===== src/rtl/reg_file_onehot_wr_if.sv =====
// ----------------------------------------------------------------------------
// reg_file_onehot_wr_if
// Bus bundle between the write-select decoder / ALU operand stage and the
// RISC16 register file.
//   wr_sel     one-hot write select (bit i = register i)
//   wr_data    write data
//   rd_addr_a  read port A address
//   rd_addr_b  read port B address
//   rd_data_a  read port A data (registered)
//   rd_data_b  read port B data (registered)
//   clr_req    start the clear sequence
//   clr_busy   clear sequence in progress
//   sel_err    sticky malformed-select flag
//   err_clr    clear sel_err
// master: drives writes, reads and control (decoder/datapath side)
// slave : the register file
// ----------------------------------------------------------------------------
interface reg_file_onehot_wr_if #(
    parameter int DATA_W = 16
);
    logic [7:0]        wr_sel;
    logic [DATA_W-1:0] wr_data;
    logic [2:0]        rd_addr_a;
    logic [2:0]        rd_addr_b;
    logic [DATA_W-1:0] rd_data_a;
    logic [DATA_W-1:0] rd_data_b;
    logic              clr_req;
    logic              clr_busy;
    logic              sel_err;
    logic              err_clr;

    modport master (
        output wr_sel, wr_data, rd_addr_a, rd_addr_b, clr_req, err_clr,
        input  rd_data_a, rd_data_b, clr_busy, sel_err
    );

    modport slave (
        input  wr_sel, wr_data, rd_addr_a, rd_addr_b, clr_req, err_clr,
        output rd_data_a, rd_data_b, clr_busy, sel_err
    );
endinterface


===== src/rtl/reg_file_onehot_wr.sv =====
// ----------------------------------------------------------------------------
// reg_file_onehot_wr
// 8 x DATA_W register file for the RISC16 datapath. Write enables come
// straight from a 3-to-8 decoder as a one-hot select. Two registered read
// ports, a sequenced clear engine and a sticky malformed-select flag.
//
// Ports:
//   clk      rising-edge clock
//   reset_n  asynchronous active-low reset
//   bus      reg_file_onehot_wr_if.slave (write, read, clear and error signals)
//
// Parameters:
//   DATA_W   register/data width
//   R0_ZERO  1: register 0 is hardwired to zero and writes to it are dropped
//
// Optional feature (macro REGFILE_BYPASS_EN):
//   defined   - a legal write to register i in the same cycle as a read of
//               register i forwards wr_data to the read port (not for a
//               hardwired r0, not during a clear)
//   undefined - reads return the pre-write contents
// ----------------------------------------------------------------------------
module reg_file_onehot_wr #(
    parameter int DATA_W  = 16,
    parameter int R0_ZERO = 1
) (
    input  logic                 clk,
    input  logic                 reset_n,
    reg_file_onehot_wr_if.slave  bus
);

    typedef enum logic {
        IDLE  = 1'b0,
        CLEAR = 1'b1
    } state_t;

    state_t            state, state_nxt;
    logic [2:0]        cnt, cnt_nxt;
    logic [DATA_W-1:0] regs [8];
    logic [7:0]        wr_en;
    logic              sel_nz, sel_onehot, sel_multi;
    logic [DATA_W-1:0] rd_a_nxt, rd_b_nxt;

    // A value is one-hot when it is non-zero and clearing its lowest set bit
    // leaves nothing behind.
    assign sel_nz     = |bus.wr_sel;
    assign sel_onehot = sel_nz && ((bus.wr_sel & (bus.wr_sel - 8'd1)) == 8'd0);
    assign sel_multi  = sel_nz && !sel_onehot;

    // Per-register write enables: only in IDLE, only for a clean select, and
    // never for a hardwired r0.
    always_comb begin
        wr_en = '0;
        for (int i = 0; i < 8; i++) begin
            wr_en[i] = (state == IDLE) && sel_onehot && bus.wr_sel[i] &&
                       !((R0_ZERO != 0) && (i == 0));
        end
    end

    // ------------------------------------------------------------------
    // Clear sequencer: IDLE -> CLEAR (8 cycles, cnt 0..7) -> IDLE.
    // cnt + 1 on the last CLEAR cycle wraps 7 -> 0 as the FSM leaves.
    // ------------------------------------------------------------------
    always_ff @(posedge clk or negedge reset_n) begin
        if (!reset_n) begin
            state <= IDLE;
            cnt   <= 3'd0;
        end else begin
            // NOTE: sequential state uses non-blocking assignments so every
            // flop samples pre-edge values regardless of block ordering.
            state <= state_nxt;
            cnt   <= cnt_nxt;
        end
    end

    always_comb begin
        // NOTE: defaults first so no path through the case leaves a signal
        // unassigned, which would infer a latch.
        state_nxt = state;
        cnt_nxt   = cnt;
        case (state)
            IDLE: begin
                if (bus.clr_req) begin
                    state_nxt = CLEAR;
                    cnt_nxt   = 3'd0;
                end
            end
            CLEAR: begin
                cnt_nxt = cnt + 3'd1;
                if (cnt == 3'd7) begin
                    state_nxt = IDLE;
                end
            end
            default: begin
                state_nxt = IDLE;
                cnt_nxt   = 3'd0;
            end
        endcase
    end

    assign bus.clr_busy = (state == CLEAR);

    // ------------------------------------------------------------------
    // Register array
    // ------------------------------------------------------------------
    always_ff @(posedge clk or negedge reset_n) begin
        if (!reset_n) begin
            // NOTE: the array is reset explicitly because downstream logic
            // relies on all-zero contents after reset; this keeps it in
            // flops rather than a RAM macro, which is fine at 8 entries.
            for (int i = 0; i < 8; i++) begin
                regs[i] <= '0;
            end
        end else begin
            for (int i = 0; i < 8; i++) begin
                if ((state == CLEAR) && (cnt == 3'(i))) begin
                    regs[i] <= '0;
                end else if (wr_en[i]) begin
                    regs[i] <= bus.wr_data;
                end
            end
        end
    end

    // ------------------------------------------------------------------
    // Read ports: one-cycle registered reads with optional forwarding.
    // wr_en already excludes CLEAR and a hardwired r0.
    // ------------------------------------------------------------------
    always_comb begin
        rd_a_nxt = regs[bus.rd_addr_a];
        rd_b_nxt = regs[bus.rd_addr_b];
`ifdef REGFILE_BYPASS_EN
        if (wr_en[bus.rd_addr_a]) begin
            rd_a_nxt = bus.wr_data;
        end
        if (wr_en[bus.rd_addr_b]) begin
            rd_b_nxt = bus.wr_data;
        end
`endif
    end

    always_ff @(posedge clk or negedge reset_n) begin
        if (!reset_n) begin
            bus.rd_data_a <= '0;
            bus.rd_data_b <= '0;
        end else begin
            bus.rd_data_a <= rd_a_nxt;
            bus.rd_data_b <= rd_b_nxt;
        end
    end

    // ------------------------------------------------------------------
    // Sticky select error; a new bad select wins over err_clr.
    // ------------------------------------------------------------------
    always_ff @(posedge clk or negedge reset_n) begin
        if (!reset_n) begin
            bus.sel_err <= 1'b0;
        end else if (sel_multi) begin
            bus.sel_err <= 1'b1;
        end else if (bus.err_clr) begin
            bus.sel_err <= 1'b0;
        end
    end

endmodule


===== src/flat_wrapper.sv =====
// flat-port wrapper written by rule: the top's interface ports become plain ports
module reg_file_onehot_wr_flat 
#(
    parameter int DATA_W  = 16,
    parameter int R0_ZERO = 1
)
  (clk, reset_n, bus_wr_sel, bus_wr_data, bus_rd_addr_a, bus_rd_addr_b, bus_clr_req, bus_err_clr, bus_rd_data_a, bus_rd_data_b, bus_clr_busy, bus_sel_err);
  reg_file_onehot_wr_if #(.DATA_W(DATA_W)) bus_i ();
  input  logic clk;
  input  logic reset_n;
  input wire logic [$bits(bus_i.wr_sel)-1:0] bus_wr_sel;
  input wire logic [$bits(bus_i.wr_data)-1:0] bus_wr_data;
  input wire logic [$bits(bus_i.rd_addr_a)-1:0] bus_rd_addr_a;
  input wire logic [$bits(bus_i.rd_addr_b)-1:0] bus_rd_addr_b;
  input wire logic [$bits(bus_i.clr_req)-1:0] bus_clr_req;
  input wire logic [$bits(bus_i.err_clr)-1:0] bus_err_clr;
  output wire logic [$bits(bus_i.rd_data_a)-1:0] bus_rd_data_a;
  output wire logic [$bits(bus_i.rd_data_b)-1:0] bus_rd_data_b;
  output wire logic [$bits(bus_i.clr_busy)-1:0] bus_clr_busy;
  output wire logic [$bits(bus_i.sel_err)-1:0] bus_sel_err;
  assign bus_i.wr_sel = bus_wr_sel;
  assign bus_i.wr_data = bus_wr_data;
  assign bus_i.rd_addr_a = bus_rd_addr_a;
  assign bus_i.rd_addr_b = bus_rd_addr_b;
  assign bus_i.clr_req = bus_clr_req;
  assign bus_i.err_clr = bus_err_clr;
  assign bus_rd_data_a = bus_i.rd_data_a;
  assign bus_rd_data_b = bus_i.rd_data_b;
  assign bus_clr_busy = bus_i.clr_busy;
  assign bus_sel_err = bus_i.sel_err;
  reg_file_onehot_wr #(.DATA_W(DATA_W), .R0_ZERO(R0_ZERO)) u_core (.clk(clk), .reset_n(reset_n), .bus(bus_i));
endmodule

===== config.mk =====
export PLATFORM = asap7
export DESIGN_NAME = reg_file_onehot_wr_flat
export DESIGN_NICKNAME = d
export VERILOG_FILES = /design/src/rtl/reg_file_onehot_wr_if.sv /design/src/rtl/reg_file_onehot_wr.sv /design/src/flat_wrapper.sv
export SDC_FILE = /design/constraint.sdc
export NUM_CORES = 1
export LEC_CHECK = 0
export BUFFER_PORTS_ARGS = -buffer_cell BUFx2_ASAP7_75t_R
export CAP_MARGIN = 40
export CELL_PAD_IN_SITES_DETAIL_PLACEMENT = 1
export CELL_PAD_IN_SITES_GLOBAL_PLACEMENT = 2
export CORE_ASPECT_RATIO = 0.6
export CORE_MARGIN = 0.5
export CORE_UTILIZATION = 25
export CORNER = TC
export DETAILED_ROUTE_END_ITERATION = 8
export GPL_TIMING_DRIVEN = 0
export PLACE_DENSITY_LB_ADDON = 0.08
export SLEW_MARGIN = 20
export SYNTH_ARGS = -nofsm -noshare
export SYNTH_HDL_FRONTEND = slang
export SYNTH_SLANG_ARGS = --single-unit

===== constraint.sdc =====
# times in ps, capacitances in fF
create_clock -name clk -period 670 [get_ports clk]
set_clock_uncertainty 10 [all_clocks]
set_input_delay 134 -clock clk [delete_from_list [all_inputs] [get_ports clk]]
set_output_delay 134 -clock clk [all_outputs]
set_load 5 [all_outputs]

===== asap7_excerpts/config.mk =====
# Some lines of asap7/config.mk
# The design's config.mk overrides what is set with ?=.
export DONT_USE_CELLS          = *x1p*_ASAP7* *xp*_ASAP7*
export DONT_USE_CELLS          += SDF* ICG*
export IO_PLACER_H             ?= M4
export IO_PLACER_V             ?= M5
export MIN_ROUTING_LAYER       ?= M2
export MIN_CLK_ROUTING_LAYER   ?= M4
export MAX_ROUTING_LAYER       ?= M7

===== asap7_excerpts/tech.lef =====
# Some lines of asap7/lef/asap7_tech_1x_201209.lef
LAYER M1
  TYPE ROUTING ;
  DIRECTION VERTICAL ;
  PITCH 0.036 ;
  WIDTH 0.018 ;
END M1
LAYER M2
  TYPE ROUTING ;
  DIRECTION HORIZONTAL ;
  WIDTH 0.018 ;
  PITCH 0.045 0.036 ;
END M2
LAYER M3
  TYPE ROUTING ;
  DIRECTION VERTICAL ;
  PITCH 0.036 ;
  WIDTH 0.018 ;
END M3
LAYER M4
  TYPE ROUTING ;
  DIRECTION HORIZONTAL ;
  PITCH 0.048 ;
  WIDTH 0.024 ;
END M4
LAYER M5
  TYPE ROUTING ;
  DIRECTION VERTICAL ;
  PITCH 0.048 ;
  WIDTH 0.024 ;
END M5
LAYER M6
  TYPE ROUTING ;
  DIRECTION HORIZONTAL ;
  PITCH 0.064 ;
  WIDTH 0.032 ;
END M6
LAYER M7
  TYPE ROUTING ;
  DIRECTION VERTICAL ;
  PITCH 0.064 ;
  WIDTH 0.032 ;
  TYPE ROUTING ;
  DIRECTION VERTICAL ;
END M7
# Some lines of asap7/lef/asap7sc7p5t_28_R_1x_220121a.lef
SITE asap7sc7p5t
  CLASS CORE ;
  SIZE 0.054 BY 0.270 ;
END asap7sc7p5t

===== asap7_excerpts/setRC.tcl =====
# Some lines of asap7/setRC.tcl
# Resistance in kohm and capacitance in fF, per um of wire. Final timing uses extracted values instead.
set_layer_rc -layer M2 -resistance 4.62311E-02 -capacitance 1.84542E-01
set_layer_rc -layer M3 -resistance 3.63251E-02 -capacitance 1.53955E-01
set_layer_rc -layer M4 -resistance 2.03083E-02 -capacitance 1.89434E-01
set_layer_rc -layer M5 -resistance 1.93005E-02 -capacitance 1.71593E-01
set_layer_rc -layer M6 -resistance 1.18619E-02 -capacitance 1.76146E-01
set_layer_rc -layer M7 -resistance 1.25311E-02 -capacitance 1.47030E-01
set_wire_rc -signal -resistance 3.23151E-02 -capacitance 1.73323E-01
set_wire_rc -clock -resistance 5.13971E-02 -capacitance 1.44549E-01

===== asap7_excerpts/cells.lib =====
/* Excerpt of the cell library that the flow read, with its values unchanged. Cells: for some kinds
   of gate, the type with the most instances after synthesis of run 1. It also covers part of the
   worst setup path after layout of run 1. Some of that path's arcs have their delay table, with
   only the index points near the path's slews and loads. Further tables are examples, with their
   first few index points only. Units and nominal conditions, the same in each file, are given once.
   Everything else is left out. */
/* asap7/lib/NLDM/asap7sc7p5t_AO_RVT_TT_nldm_211120.lib.gz */
library (asap7sc7p5t_AO_RVT_TT_nldm_211120) {
  delay_model : table_lookup;
  capacitive_load_unit (1,ff);
  leakage_power_unit : "1pW";
  time_unit : "1ps";
  voltage_unit : "1V";
  nom_temperature : 25;
  nom_voltage : 0.7;
  operating_conditions (PVT_0P7V_25C) {
    process : 1;
    temperature : 25;
    voltage : 0.7;
  }
  cell (AO21x1_ASAP7_75t_R) {
    area : 0.08748;
    leakage_power () {
      value : 121.333;
    }
    pin (Y) {
      direction : output;
      function : "(A1 * A2) + (B)";
      max_capacitance : 46.08;
    }
    pin (A1) {
      direction : input;
      capacitance : 0.556025;
      rise_capacitance : 0.556025;
      fall_capacitance : 0.547479;
    }
    pin (A2) {
      direction : input;
      capacitance : 0.57002;
      rise_capacitance : 0.57002;
      fall_capacitance : 0.56961;
    }
    pin (B) {
      direction : input;
      capacitance : 0.570737;
      rise_capacitance : 0.56451;
      fall_capacitance : 0.570737;
    }
  }
}
/* asap7/lib/NLDM/asap7sc7p5t_INVBUF_RVT_TT_nldm_220122.lib.gz */
library (asap7sc7p5t_INVBUF_RVT_TT_nldm_211120) {
  lu_table_template (delay_template_7x7_x1) {
    variable_1 : input_net_transition;
    variable_2 : total_output_net_capacitance;
  }
  cell (BUFx2_ASAP7_75t_R) {
    area : 0.0729;
    leakage_power () {
      value : 136.426;
    }
    pin (Y) {
      direction : output;
      function : "A";
      max_capacitance : 92.16;
      timing () {
        related_pin : "A";
        timing_sense : positive_unate;
        timing_type : combinational;
        cell_rise (delay_template_7x7_x1) {
          index_1 ("20, 40");
          index_2 ("2.88, 5.76, 11.52");
          values ( \
            "25.515, 31.5351, 43.0399", \
            "31.04, 37.1229, 48.6769" \
          );
        }
      }
    }
    pin (A) {
      direction : input;
      capacitance : 0.534279;
      rise_capacitance : 0.534279;
      fall_capacitance : 0.53423;
    }
  }
  cell (BUFx3_ASAP7_75t_R) {
    area : 0.08748;
    pin (Y) {
      direction : output;
      function : "A";
      max_capacitance : 92.16;
      timing () {
        related_pin : "A";
        timing_sense : positive_unate;
        timing_type : combinational;
        cell_rise (delay_template_7x7_x1) {
          index_1 ("20, 40, 80");
          index_2 ("5.76, 11.52");
          values ( \
            "26.961, 34.7612", \
            "32.3295, 40.228", \
            "39.5581, 47.4627" \
          );
        }
      }
    }
    pin (A) {
      direction : input;
      capacitance : 0.62959;
      rise_capacitance : 0.62959;
      fall_capacitance : 0.629566;
    }
  }
  cell (INVx1_ASAP7_75t_R) {
    area : 0.04374;
    leakage_power () {
      value : 51.1588;
    }
    pin (Y) {
      direction : output;
      function : "!A";
      max_capacitance : 46.08;
      timing () {
        related_pin : "A";
        timing_sense : negative_unate;
        timing_type : combinational;
        cell_rise (delay_template_7x7_x1) {
          index_1 ("20, 40");
          index_2 ("1.44, 2.88");
          values ( \
            "15.2686, 21.1646", \
            "20.6986, 28.2361" \
          );
        }
      }
    }
    pin (A) {
      direction : input;
      capacitance : 0.619928;
      rise_capacitance : 0.619928;
      fall_capacitance : 0.619647;
    }
  }
}
/* asap7/lib/NLDM/asap7sc7p5t_OA_RVT_TT_nldm_211120.lib.gz */
library (asap7sc7p5t_OA_RVT_TT_nldm_211120) {
  power_lut_template (power_template_7x7_x1) {
    variable_1 : input_transition_time;
    variable_2 : total_output_net_capacitance;
  }
  cell (OA211x2_ASAP7_75t_R) {
    area : 0.11664;
    leakage_power () {
      value : 158.446;
    }
    pin (Y) {
      direction : output;
      function : "(A1 * B * C) + (A2 * B * C)";
      max_capacitance : 92.16;
      internal_power () {
        related_pin : "C";
        when : "(!A1 * A2 * B)";
        rise_power (power_template_7x7_x1) {
          index_1 ("5, 10");
          index_2 ("1.44, 2.88");
          values ( \
            "0.182451, 0.188444", \
            "0.18054, 0.186668" \
          );
        }
      }
    }
    pin (A1) {
      direction : input;
      capacitance : 0.488092;
      rise_capacitance : 0.483123;
      fall_capacitance : 0.488092;
    }
    pin (A2) {
      direction : input;
      capacitance : 0.516908;
      rise_capacitance : 0.516651;
      fall_capacitance : 0.516908;
    }
    pin (B) {
      direction : input;
      capacitance : 0.393812;
      rise_capacitance : 0.393812;
      fall_capacitance : 0.387549;
    }
    pin (C) {
      direction : input;
      capacitance : 0.404454;
      rise_capacitance : 0.404454;
      fall_capacitance : 0.395856;
    }
  }
}
/* asap7/lib/NLDM/asap7sc7p5t_SEQ_RVT_TT_nldm_220123.lib */
library (asap7sc7p5t_SEQ_RVT_TT_nldm_220123) {
  lu_table_template (delay_template_7x7) {
    variable_1 : input_net_transition;
    variable_2 : total_output_net_capacitance;
  }
  power_lut_template (passive_power_template_7x1) {
    variable_1 : input_transition_time;
  }
  cell (DFFASRHQNx1_ASAP7_75t_R) {
    area : 0.37908;
    leakage_power () {
      value : 288.555;
    }
    pin (QN) {
      direction : output;
      function : "IQN";
      max_capacitance : 46.08;
      timing () {
        related_pin : "CLK";
        timing_sense : non_unate;
        timing_type : rising_edge;
        cell_fall (delay_template_7x7) {
          index_1 ("5, 10, 20");
          index_2 ("0.72, 1.44, 2.88");
          values ( \
            "52.3163, 58.133, 67.2161", \
            "54.0278, 59.8579, 68.9454", \
            "57.3852, 63.2169, 72.3062" \
          );
        }
      }
    }
    pin (CLK) {
      direction : input;
      capacitance : 0.462899;
      rise_capacitance : 0.462899;
      fall_capacitance : 0.461096;
      internal_power () {
        when : "(!D * !RESETN * !SETN * !QN)";
        rise_power (passive_power_template_7x1) {
          index_1 ("5, 10, 20");
          values ( \
            "0.267014, 0.264108, 0.259228" \
          );
        }
      }
    }
    pin (D) {
      direction : input;
      capacitance : 0.561679;
      rise_capacitance : 0.561679;
      fall_capacitance : 0.558755;
    }
    pin (RESETN) {
      direction : input;
      capacitance : 0.73979;
      rise_capacitance : 0.73979;
      fall_capacitance : 0.737324;
    }
    pin (SETN) {
      direction : input;
      capacitance : 1.07945;
      rise_capacitance : 1.07724;
      fall_capacitance : 1.07945;
    }
    ff (IQN,IQNN) {
      clear : "!SETN";
      clocked_on : "CLK";
      next_state : "!D";
      preset : "!RESETN";
    }
  }
}

**Cells and area after synthesis of run 1, for the excerpt's cell types**

Cells by type:

| cell type | count | area (um2) |
|---|---|---|
| INVx1 | 158 | 6.911 |
| DFFASRHQNx1 | 149 | 56.483 |
| AO21x1 | 147 | 12.860 |
| OA211x2 | 128 | 14.930 |
| BUFx2 | 55 | 4.010 |
| BUFx3 | 15 | 1.312 |
| other types (22) | 303 | 31.697 |
| total | 955 | 128.202 |

**Cell delays on the worst setup path of the routed design of run 1**

Extracted parasitics: loads include the wires, and delays are computed at the effective capacitance, not at the whole load.

- Kind: register to output
- Launch clock arrival: 81.7 ps

Arcs:

| cell type | timing arc | transitions | wire delay to the input (ps) | input slew (ps) | output load (fF) | arc delay (ps) | arrival at the output (ps) |
|---|---|---|---|---|---|---|---|
| DFFASRHQNx1 | CLK->QN | rise->fall | 0.0 | 14.0 | 1.30 | 60.1 | 141.8 |
| INVx1 | A->Y | fall->rise | 0.1 | 26.2 | 1.99 | 19.4 | 161.2 |
| BUFx3 | A->Y | rise->rise | 0.1 | 24.0 | 7.76 | 30.0 | 191.2 |
| BUFx2 | A->Y | rise->rise | 0.2 | 28.6 | 5.13 | 32.4 | 223.8 |

- Arrival: 224.2 ps
- Required time: 526.0 ps
- Path slack: 301.8 ps

==> results of run 1 <==
-- synth_stat cells --
cell type / count
OR3x2: 6
OAI22x1: 1
XNOR2x2: 1
AO221x1: 32
AND4x1: 1
NOR2x2: 3
TIEHIx1: 1
OR3x1: 2
OA211x2: 128
AND2x2: 34
OA21x2: 34
INVx1: 158
BUFx3: 15
OR4x1: 6
BUFx4f: 1
BUFx2: 55
NAND2x1: 34
AOI211x1: 4
OAI21x1: 35
AO21x2: 30
NOR2x1: 52
OA22x2: 1
BUFx6f: 6
AO221x2: 1
AO21x1: 147
AND3x1: 16
OR4x2: 2
DFFASRHQNx1: 149
-- worst paths after layout --
kind	start	to	cells past startpoint
max	u_core.bus.clr_busy$_DFF_PN0_	bus_clr_busy	3
min	reset_n	u_core.regs[93]$_DFFE_PN0P_	1
max reg2reg	u_core.bus.clr_busy$_DFF_PN0_	u_core.regs[47]$_DFFE_PN0P_	6
min reg2reg	u_core.cnt[2]$_DFFE_PN0P_	u_core.cnt[2]$_DFFE_PN0P_	1
max in group asynchronous	reset_n	u_core.regs[37]$_DFFE_PN0P_	4
min in group clk	u_core.cnt[2]$_DFFE_PN0P_	u_core.cnt[2]$_DFFE_PN0P_	1
-- placed cells by master, fill, tap and decap left out, drive strengths merged --
cell       netlist  final
AO221           33     33
INV            158    167
NAND2           34     34
AO21           177    177
AND2            34     34
OA21            34     34
OAI22            1      1
OAI21           35     35
XNOR2            1      1
DFFASRHQN      149    149
NOR2            55     55
BUF             77    166
AOI211           4      4
OA22             1      1
OA211          128    128
OR3              8      8
OR4              8      8
AND4             1      1
TIEHI            1    149
AND3            16     16
-- flip-flops by register name (all words and copies together), names as in the netlist --
signal	flops
u_core.bus.clr_busy	1
u_core.bus.rd_data_a	16
u_core.bus.rd_data_b	16
u_core.bus.sel_err	1
u_core.cnt	3
u_core.regs	112
-- stage by stage --
step / utilization / instance area [µm²] / cells / hold slack (ps)
floorplan: - / 135 / 1103 / 52.5
global placement: 0.286 / 144 / 1327 / 57.7
detailed placement: 0.288 / 145 / 1330 / 57.1
CTS: 0.303 / 153 / 1362 / 23.9
global route: 0.303 / 153 / 1362 / 28.3
finish: 0.303 / 153 / 1362 / 33.0
-- kinds of logic (layout without fill, tap and decap cells) --
group / after synthesis / count (layout) / synth area share
compound gates: 413 / 413 / 0.345
xor+xnor: 1 / 1 / 0.00125
buf+inv: 235 / 333 / 0.103
flops: 149 / 149 / 0.441
other cells: 1 / 149 / 0.000341
simple gates: 156 / 156 / 0.110
-- layer usage --
| layer | track usage | part of all wire | wire [µm] | vias to the layer above |
|---|---|---|---|---|
| M7 | 0 | 0 | 0 | - |
| M6 | 0 | 0 | 0 | 0 |
| M2 | 0.292 | 0.52 | 2420 | 6367 |
| M3 | 0.162 | 0.40 | 1830 | 533 |
| M5 | 0.0137 | 0.013 | 58 | 0 |
| M4 | 0.0261 | 0.067 | 308 | 84 |
| M1 | - | - | - | 3612 |
-- cell type report --
cell class	count	area [µm²]	area share
well taps	161	4.69	0.0308
flip-flops and latches	149	56.5	0.370
clock inverters	9	0.758	0.00497
plain buffers	77	6.31	0.0414
inverters	158	6.91	0.0453
clock buffers	23	6.40	0.0420
tie cells	149	6.52	0.0427
repair buffers	66	5.98	0.0392
multi-input cells	570	58.5	0.383
-- report_power, final --
part / internal (µW) / leakage (µW) / total [µW] / switching, µW
Clock: 207 / 0.0109 / 336 / 129
Combinational: 57.2 / 0.0862 / 165 / 107
Sequential: 175 / 0.0219 / 183 / 8.03
Total: 439 / 0.119 / 683 / 244
==> impl_metrics.ini, run 1 <==
[status]
outcome = completed

[route]
detail-route-antenna-nets = 0
drt_iter0_drc = 383
firstDrtPassIters = 4
viasPerCell = 7.78
wl_per_cell_um = 3.39
num_vias = 10600
drc_errors = 0
routed_wirelength_mm = 4.62

[cts]
htree_levels = 4
cts_tree = built
cts.sinks = 149
max-clock-path-buffers = 2
root_buffer = BUFx8
clk_pin_slew_worst_paths_ps = 14
cts-resized-gates = 0
postCtsSetupBuffers = 0
cts_hold_buffers = 0
cts_buffers = 17
clk_latency_ps = 82

[placement]
io_buffers = 63
place_ws_ps = 261
gp_congestion = 0.563
dp_hpwl_mm = 3.41

[synth]
avgSynthCellArea_um2 = 0.134
synth_top_area_cell = DFFASRHQNx1
syn-instance-count = 955
synth_area_leaders = DFFASRHQNx1, OA211x2, AO21x1
synth_area_um2 = 128
ys_seq_elements = 149
netlist.area_leader.share = 0.441
ys_warn_count = 1
ys_seq_area_frac = 0.441
synthDistinctLibCells = 28

[die]
rows = 64
fp.dieArea_um2 = 561
die_x_um = 30.2
start_util = 0.254
boundaryPins = 68
fp.coreArea_um2 = 504
die_y_um = 18.5

[sta]
rsz0062_at_grt = no
setup-violations-final = 0
layout_min_cycle_time_ps = 368
hold_viol_final = 0
slew_violations = 0
fin_crit_sh = 0.550
setup_tns_ps = 0
worst_pin_slew_ps = 92.2
max_freq_ghz = 2.72
relSlewSlack = 0.712
setup_ws_ps = 302

[critical_path]
cp-end-kind = output port
path_class = reg -> out
path_delay_family = buffers and inverters
cp_slowest_stage_delay_ps = 60
r2r_slack_ps = 342
cp.arrival_ps = 224
worst-path-buf-inv = 3
worstPathRequired_ps = 526
slowest_stage = DFFASRHQNx1
cp_max_fo = 10
critPathLaunchType = register
path_cells = INVx1 > BUFx3 > BUFx2

[power]
powerDensity_nw_per_um2 = 4480
ir_worst_vdd_mv = 2.37
total_power_uw = 683
p_leak_uw = 0.119

[final_layout]
drive_gt1_frac = 0.346
nNetsFinal = 1222
area_growth_pct = 19.0
nFillCells = 2826
diodes = 0

[grt]
grt_first_pass_wirelength_mm = 6.45
grt_pass1_vias = 9175
grt_max_degree = 54
track_usage = 0.100
grt_overflow = 0

[run]
cap_violations = 0

[hold_path]
hp-class = in -> async
Power figures use the tool's default switching activity.
==> inputs of run 2 (changes only) <==
Settings changed: ABC_AREA set to 1.
Clock period 670 ps to 354 ps, I/O delays scaled along.
==> impl_metrics.ini, run 2 <==
[status]
outcome = completed

[sta]
hold_viol_final = 0
slew_violations = 0
rsz0062_at_grt = no
setup_ws_ps = 43.9
relSlewSlack = 0.543
whs_ps = 4.69
setup-violations-final = 0
layout_min_cycle_time_ps = 310
worst_pin_slew_ps = 146
max_freq_ghz = 3.23
fin_crit_sh = 0.876

[route]
drc_errors = 0
viasPerCell = 7.14
drt_iter0_drc = 196
wl_per_cell_um = 3.11
routed_wirelength_mm = 3.96
detail-route-antenna-nets = 0
firstDrtPassIters = 4
num_vias = 9101

[grt]
grt_max_degree = 60
use_m3 = 0.151
busiest_layer = M2
grt_util_m2 = 0.259
grt_overflow = 0
grt_first_pass_wirelength_mm = 5.56
use_m4 = 0.0219
grt_pass1_vias = 7981
track_usage = 0.0904

[final_layout]
largest_reg_flops = 112
top_register = u_core.regs
area_growth_pct = 18.6
utilization = 0.301
stdcell_count = 1275
diodes = 0
layout_commonest_cell = NAND2x1
drive_gt1_frac = 0.150
reg.largest.list = u_core.regs x112, u_core.bus.rd_data_a x16, u_core.bus.rd_data_b x16
nNetsFinal = 1139
mostFrequentLayoutCells = NAND2x1, AO21x1, DFFASRHQNx1, TIEHIx1, OAI21x1

[placement]
dp_hpwl_mm = 2.83
place_inst = 1242
io_buffers = 49
gp_congestion = 0.545
place_ws_ps = -2.60

[run]
cap_violations = 0

[synth]
synth_flop_cell = DFFASRHQNx1
synthMostInstantiatedCell = NAND2x1
ys_seq_area_frac = 0.457
synthDistinctLibCells = 23
syn-instance-count = 885
synth_common_cells = NAND2x1, AO21x1, DFFASRHQNx1
netlist.area_leader.share = 0.457
synth_area_um2 = 124
synth_top_area_cell = DFFASRHQNx1
ys_warn_count = 1
ys_seq_elements = 149
avgSynthCellArea_um2 = 0.140
async_reset_ff_frac = 1.00
synth_area_leaders = DFFASRHQNx1, NAND2x1, OAI21x1

[cts]
cts_buffers = 17
clk_latency_ps = 81
cts_tree = built
cts.sinks = 149
root_buffer = BUFx8
max-clock-path-buffers = 2
postCtsSetupBuffers = 0
clk_pin_slew_worst_paths_ps = 15
htree_levels = 4

[hold_path]
hp-class = in -> reg
hold_start = bus_err_clr
min_path_cells = 3
hold_end = u_core.bus.sel_err$_DFFE_PN0P_

[critical_path]
reg2reg_to = u_core.regs[102]$_DFFE_PN0P_
r2r_slack_ps = 44
worst_r2r_path_depth = 8
cp.arrival_ps = 357
path_class = reg -> reg
critPathLaunchType = register
cp_max_fo = 10
cp-end-kind = register
worstPathRequired_ps = 401
reg2reg_from = u_core.bus.clr_busy$_DFF_PN0_

[die]
boundaryPins = 68
fp.coreArea_um2 = 487
start_util = 0.254
die_y_um = 18.2
die_x_um = 29.7
fp.dieArea_um2 = 541
rows = 63

[power]
powerDensity_nw_per_um2 = 9170
p_leak_uw = 0.109
ir_worst_vdd_mv = 4.13
-- run 2: changes by cell type after synthesis, sizes merged, moves of 7 or more --
| cell | before | now |
|---|---|---|
| NAND2 | 34 | 249 |
| OA211 | 128 | 0 |
| INV | 158 | 71 |
| OAI21 | 35 | 121 |
| NOR2 | 55 | 18 |
| AND2 | 34 | 1 |
| OA21 | 34 | 1 |
| AO221 | 33 | 1 |
| AO32 | 0 | 32 |
| AO21 | 177 | 161 |
| AND3 | 16 | 1 |
| BUF | 77 | 70 |
-- run 2: worst max-delay path by stage --
stage / startpoint / end / slack, ps / depth (start not counted)
global route: u_core.bus.clr_busy$_DFF_PN0_ / u_core.regs[28]$_DFFE_PN0P_ / 31 / 8
finish: u_core.bus.clr_busy$_DFF_PN0_ / u_core.regs[102]$_DFFE_PN0P_ / 44 / 8
global placement: reset_n / u_core.bus.rd_data_b[13]$_DFF_PN0_ / -41 / 1
CTS: u_core.bus.clr_busy$_DFF_PN0_ / u_core.regs[28]$_DFFE_PN0P_ / 47 / 8
detailed placement: bus_wr_sel[1] / u_core.regs[28]$_DFFE_PN0P_ / -3 / 10
floorplan: bus_wr_sel[5] / u_core.regs[85]$_DFFE_PN0P_ / 65 / 9
-- run 2: layer usage --
metal / vias to the layer above / part of all wire / wire length (µm)
M6: 0 / 0 / 0
M3: 431 / 0.41 / 1620
M7: - / 0 / 0
M1: 3210 / - / -
M2: 5397 / 0.53 / 2100
M4: 63 / 0.052 / 206
M5: 0 / 0.011 / 42
-- run 2: kinds of logic after synthesis --
family / synth area share
xor gates and xnor gates: 0.00130
AOI/OAI and AO/OA: 0.264
other: 0.000354
buffers and inverters: 0.0780
DFF: 0.457
and+or+nand+nor: 0.199
-- run 2: area by class of cell --
class                           count  area, µm²
Clock inverter                      5      0.423
Tap cell                          158       4.61
Sequential cell                   149       56.5
Timing Repair Buffer               53       4.67
Fill cell                        2594        340
Inverter                           71       3.11
Tie cell                          149       6.52
Clock buffer                       26       6.77
Multi-Input combinational cell    594       57.4
Buffer                             70       6.53
-- run 2: report_power, final --
| part | leakage [µW] | switching [µW] | internal, µW |
|---|---|---|---|
| Sequential | 0.0216 | 25.7 | 339 |
| Clock | 0.0109 | 231 | 403 |
| Combinational | 0.0768 | 235 | 109 |
| Total | 0.109 | 492 | 851 |
-- run 2: metrics by stage --
stage | setup TNS (ps) | instance area [µm²] | power [µW]
final | 0 | 147 | 1340
after global routing | 0 | 147 | 1390
after CTS | 0 | 147 | 1360
after detailed placement | -16.7 | 139 | 719
after global placement | -3584 | 138 | 717
after floorplan | 0 | 130 | 625
-- run 2: timing repair --
action,in CTS,in global routing
endpoints found under the hold margin,31,0
hold buffers,2,0
gates resized for setup,0,0
-- run 2: critical path: stages, from the launching register on --
cell and delay, ps:
DFFASRHQNx1 55, BUFx3 28, OAI21x1 14, NOR2x2 15, NAND2x2 25, BUFx12f 28, OAI21x1 36, BUFx6f 37
OAI21x1 20
==> inputs of run 3 (changes only) <==
Settings changed: CTS_BUF_LIST set to BUFx16f_ASAP7_75t_R.
==> impl_metrics.ini, run 3 (synthesis gave the netlist of run 2 again) <==
[grt]
grt_max_degree = 60
grt_pass1_vias = 7975
track_usage = 0.0902
grt_overflow = 0
grt_first_pass_wirelength_mm = 5.55

[critical_path]
reg2reg_to = u_core.regs[102]$_DFFE_PN0P_
worst_r2r_path_depth = 8
cp_slowest_stage_delay_ps = 55
cp.arrival_ps = 337
crit_end = u_core.regs[102]$_DFFE_PN0P_
reg2reg_from = u_core.bus.clr_busy$_DFF_PN0_
path_class = reg -> reg
path_cells = BUFx3 > OAI21x1 > NOR2x2 > NAND2x2 > BUFx12f > OAI21x1 > BUFx6f > OAI21x1
startpoint = u_core.bus.clr_busy$_DFF_PN0_
cpMostUsedCell = OAI21x1
slowest_stage = DFFASRHQNx1
cp_max_fo = 10
critPathLaunchType = register
worstPathRequired_ps = 383
cp-end-kind = register
r2r_slack_ps = 46

[route]
num_vias = 9155
wl_per_cell_um = 3.10
drc_errors = 0
dr_wl_m3_mm = 1.61
route.m4.wl_um = 198
routed_wirelength_mm = 3.96
detail-route-antenna-nets = 0
wl_m2_mm = 2.10
drt_iter0_drc = 176
firstDrtPassIters = 4
viasPerCell = 7.19

[sta]
hold_viol_final = 0
rsz0062_at_grt = no
layout_min_cycle_time_ps = 308
worst_pin_slew_ps = 107
max_freq_ghz = 3.25
setup-violations-final = 0
fin_crit_sh = 0.870
slew_violations = 0
relSlewSlack = 0.666

[final_layout]
register_area_um2 = 56.5
area_growth_pct = 17.8
top_register = u_core.regs
design_area_um2 = 146
mostFrequentLayoutCells = NAND2x1, AO21x1, DFFASRHQNx1, TIEHIx1, OAI21x1
nFillCells = 2600
nNetsFinal = 1138
multi_input_area_um2 = 57.4
largest_reg_flops = 112
layout_commonest_cell = NAND2x1
reg.largest.list = u_core.regs x112, u_core.bus.rd_data_a x16, u_core.bus.rd_data_b x16
diodes = 0
drive_gt1_frac = 0.148

[die]
rows = 63
start_util = 0.254
die_y_um = 18.2
boundaryPins = 68
fp.dieArea_um2 = 541
fp.coreArea_um2 = 487
die_x_um = 29.7

[power]
p_int_uw = 788
p_switching_uw = 494
seqPwrFrac = 0.285
p_comb_frac = 0.269
p_leak_uw = 0.108
ir_worst_vdd_mv = 4.55
powerDensity_nw_per_um2 = 8800
total_power_uw = 1280
p_clk_frac = 0.446
p_sw_frac = 0.385

[placement]
dp_hpwl_mm = 2.83
io_buffers = 49
gp_congestion = 0.545
dpl_cell_area_um2 = 139

[hold_path]
hp-class = in -> async

[cts]
cts.sinks = 149
postCtsSetupBuffers = 0
htree_levels = 4
clk_latency_ps = 62
clk_pin_slew_worst_paths_ps = 14
root_buffer = BUFx16f
max-clock-path-buffers = 2
cts_hold_buffers = 1
cts-resized-gates = 0
cts_buffers = 17
cts_tree = built

[run]
cap_violations = 0

[status]
outcome = completed
-- run 3: changes by cell type in the layout (fill, tap and decap cells not counted), sizes merged --
cell	change
BUF	-10
INV	+9
-- run 3: metrics by stage --
stage / utilization / std cells / setup slack [ps] / hold slack, ps / TNS [ps]
2_1_floorplan: - / 1033 / 64.5 / 39.6 / 0
5_1_grt: 0.299 / 1274 / 31.5 / 15.0 / 0
3_5_place_dp: 0.286 / 1242 / -2.60 / 46.8 / -16.7
6_report: 0.299 / 1274 / 46.1 / 16.8 / 0
4_1_cts: 0.299 / 1274 / 46.6 / 11.2 / 0
3_3_place_gp: 0.284 / 1240 / -41.2 / 46.8 / -3584
-- run 3: critical path, delay by kind of cell (launching register included) --
family          cells  cell delay [ps]
compound gates      3               69
simple gates        2               40
flops               1               55
buf+inv             3               94
-- run 3: worst min path at each step --
stage | cells past startpoint | endpoint | startpoint
detailed placement | 1 | u_core.regs[105]$_DFFE_PN0P_ | u_core.regs[105]$_DFFE_PN0P_
global route | 2 | u_core.bus.rd_data_b[3]$_DFF_PN0_ | reset_n
finish | 2 | u_core.bus.rd_data_b[3]$_DFF_PN0_ | reset_n
CTS | 2 | u_core.regs[51]$_DFFE_PN0P_ | reset_n
global placement | 1 | u_core.regs[101]$_DFFE_PN0P_ | u_core.regs[101]$_DFFE_PN0P_
floorplan | 0 | u_core.bus.clr_busy$_DFF_PN0_ | reset_n
-- run 3: cell type report --
| class | count | share of cell area |
|---|---|---|
| buffer | 70 | 0.0449 |
| clock buffer | 17 | 0.0374 |
| clock inverter | 14 | 0.00631 |
| inverter | 71 | 0.0213 |
| multi-input combinational | 594 | 0.394 |
| sequential | 149 | 0.388 |
| tap | 158 | 0.0316 |
| tie | 149 | 0.0448 |
| timing repair buffer | 52 | 0.0315 |
-- run 3: per-layer routing --
layer	GRT usage	part of all wire	vias to the layer above
M1	-	-	3208
M2	0.259	0.53	5445
M4	0.0219	0.050	62
M3	0.150	0.41	440
M7	0	0	-
M6	0	0	0
M5	0.0116	0.011	0
-- run 3: power by group through the flow --
stage               clock network [µW]  logic [µW]  registers, µW
floorplan                            0         257            368
global placement                     0         345            372
detailed placement                   0         347            372
CTS                                582         348            366
global route                       598         363            367
finish                             572         344            365
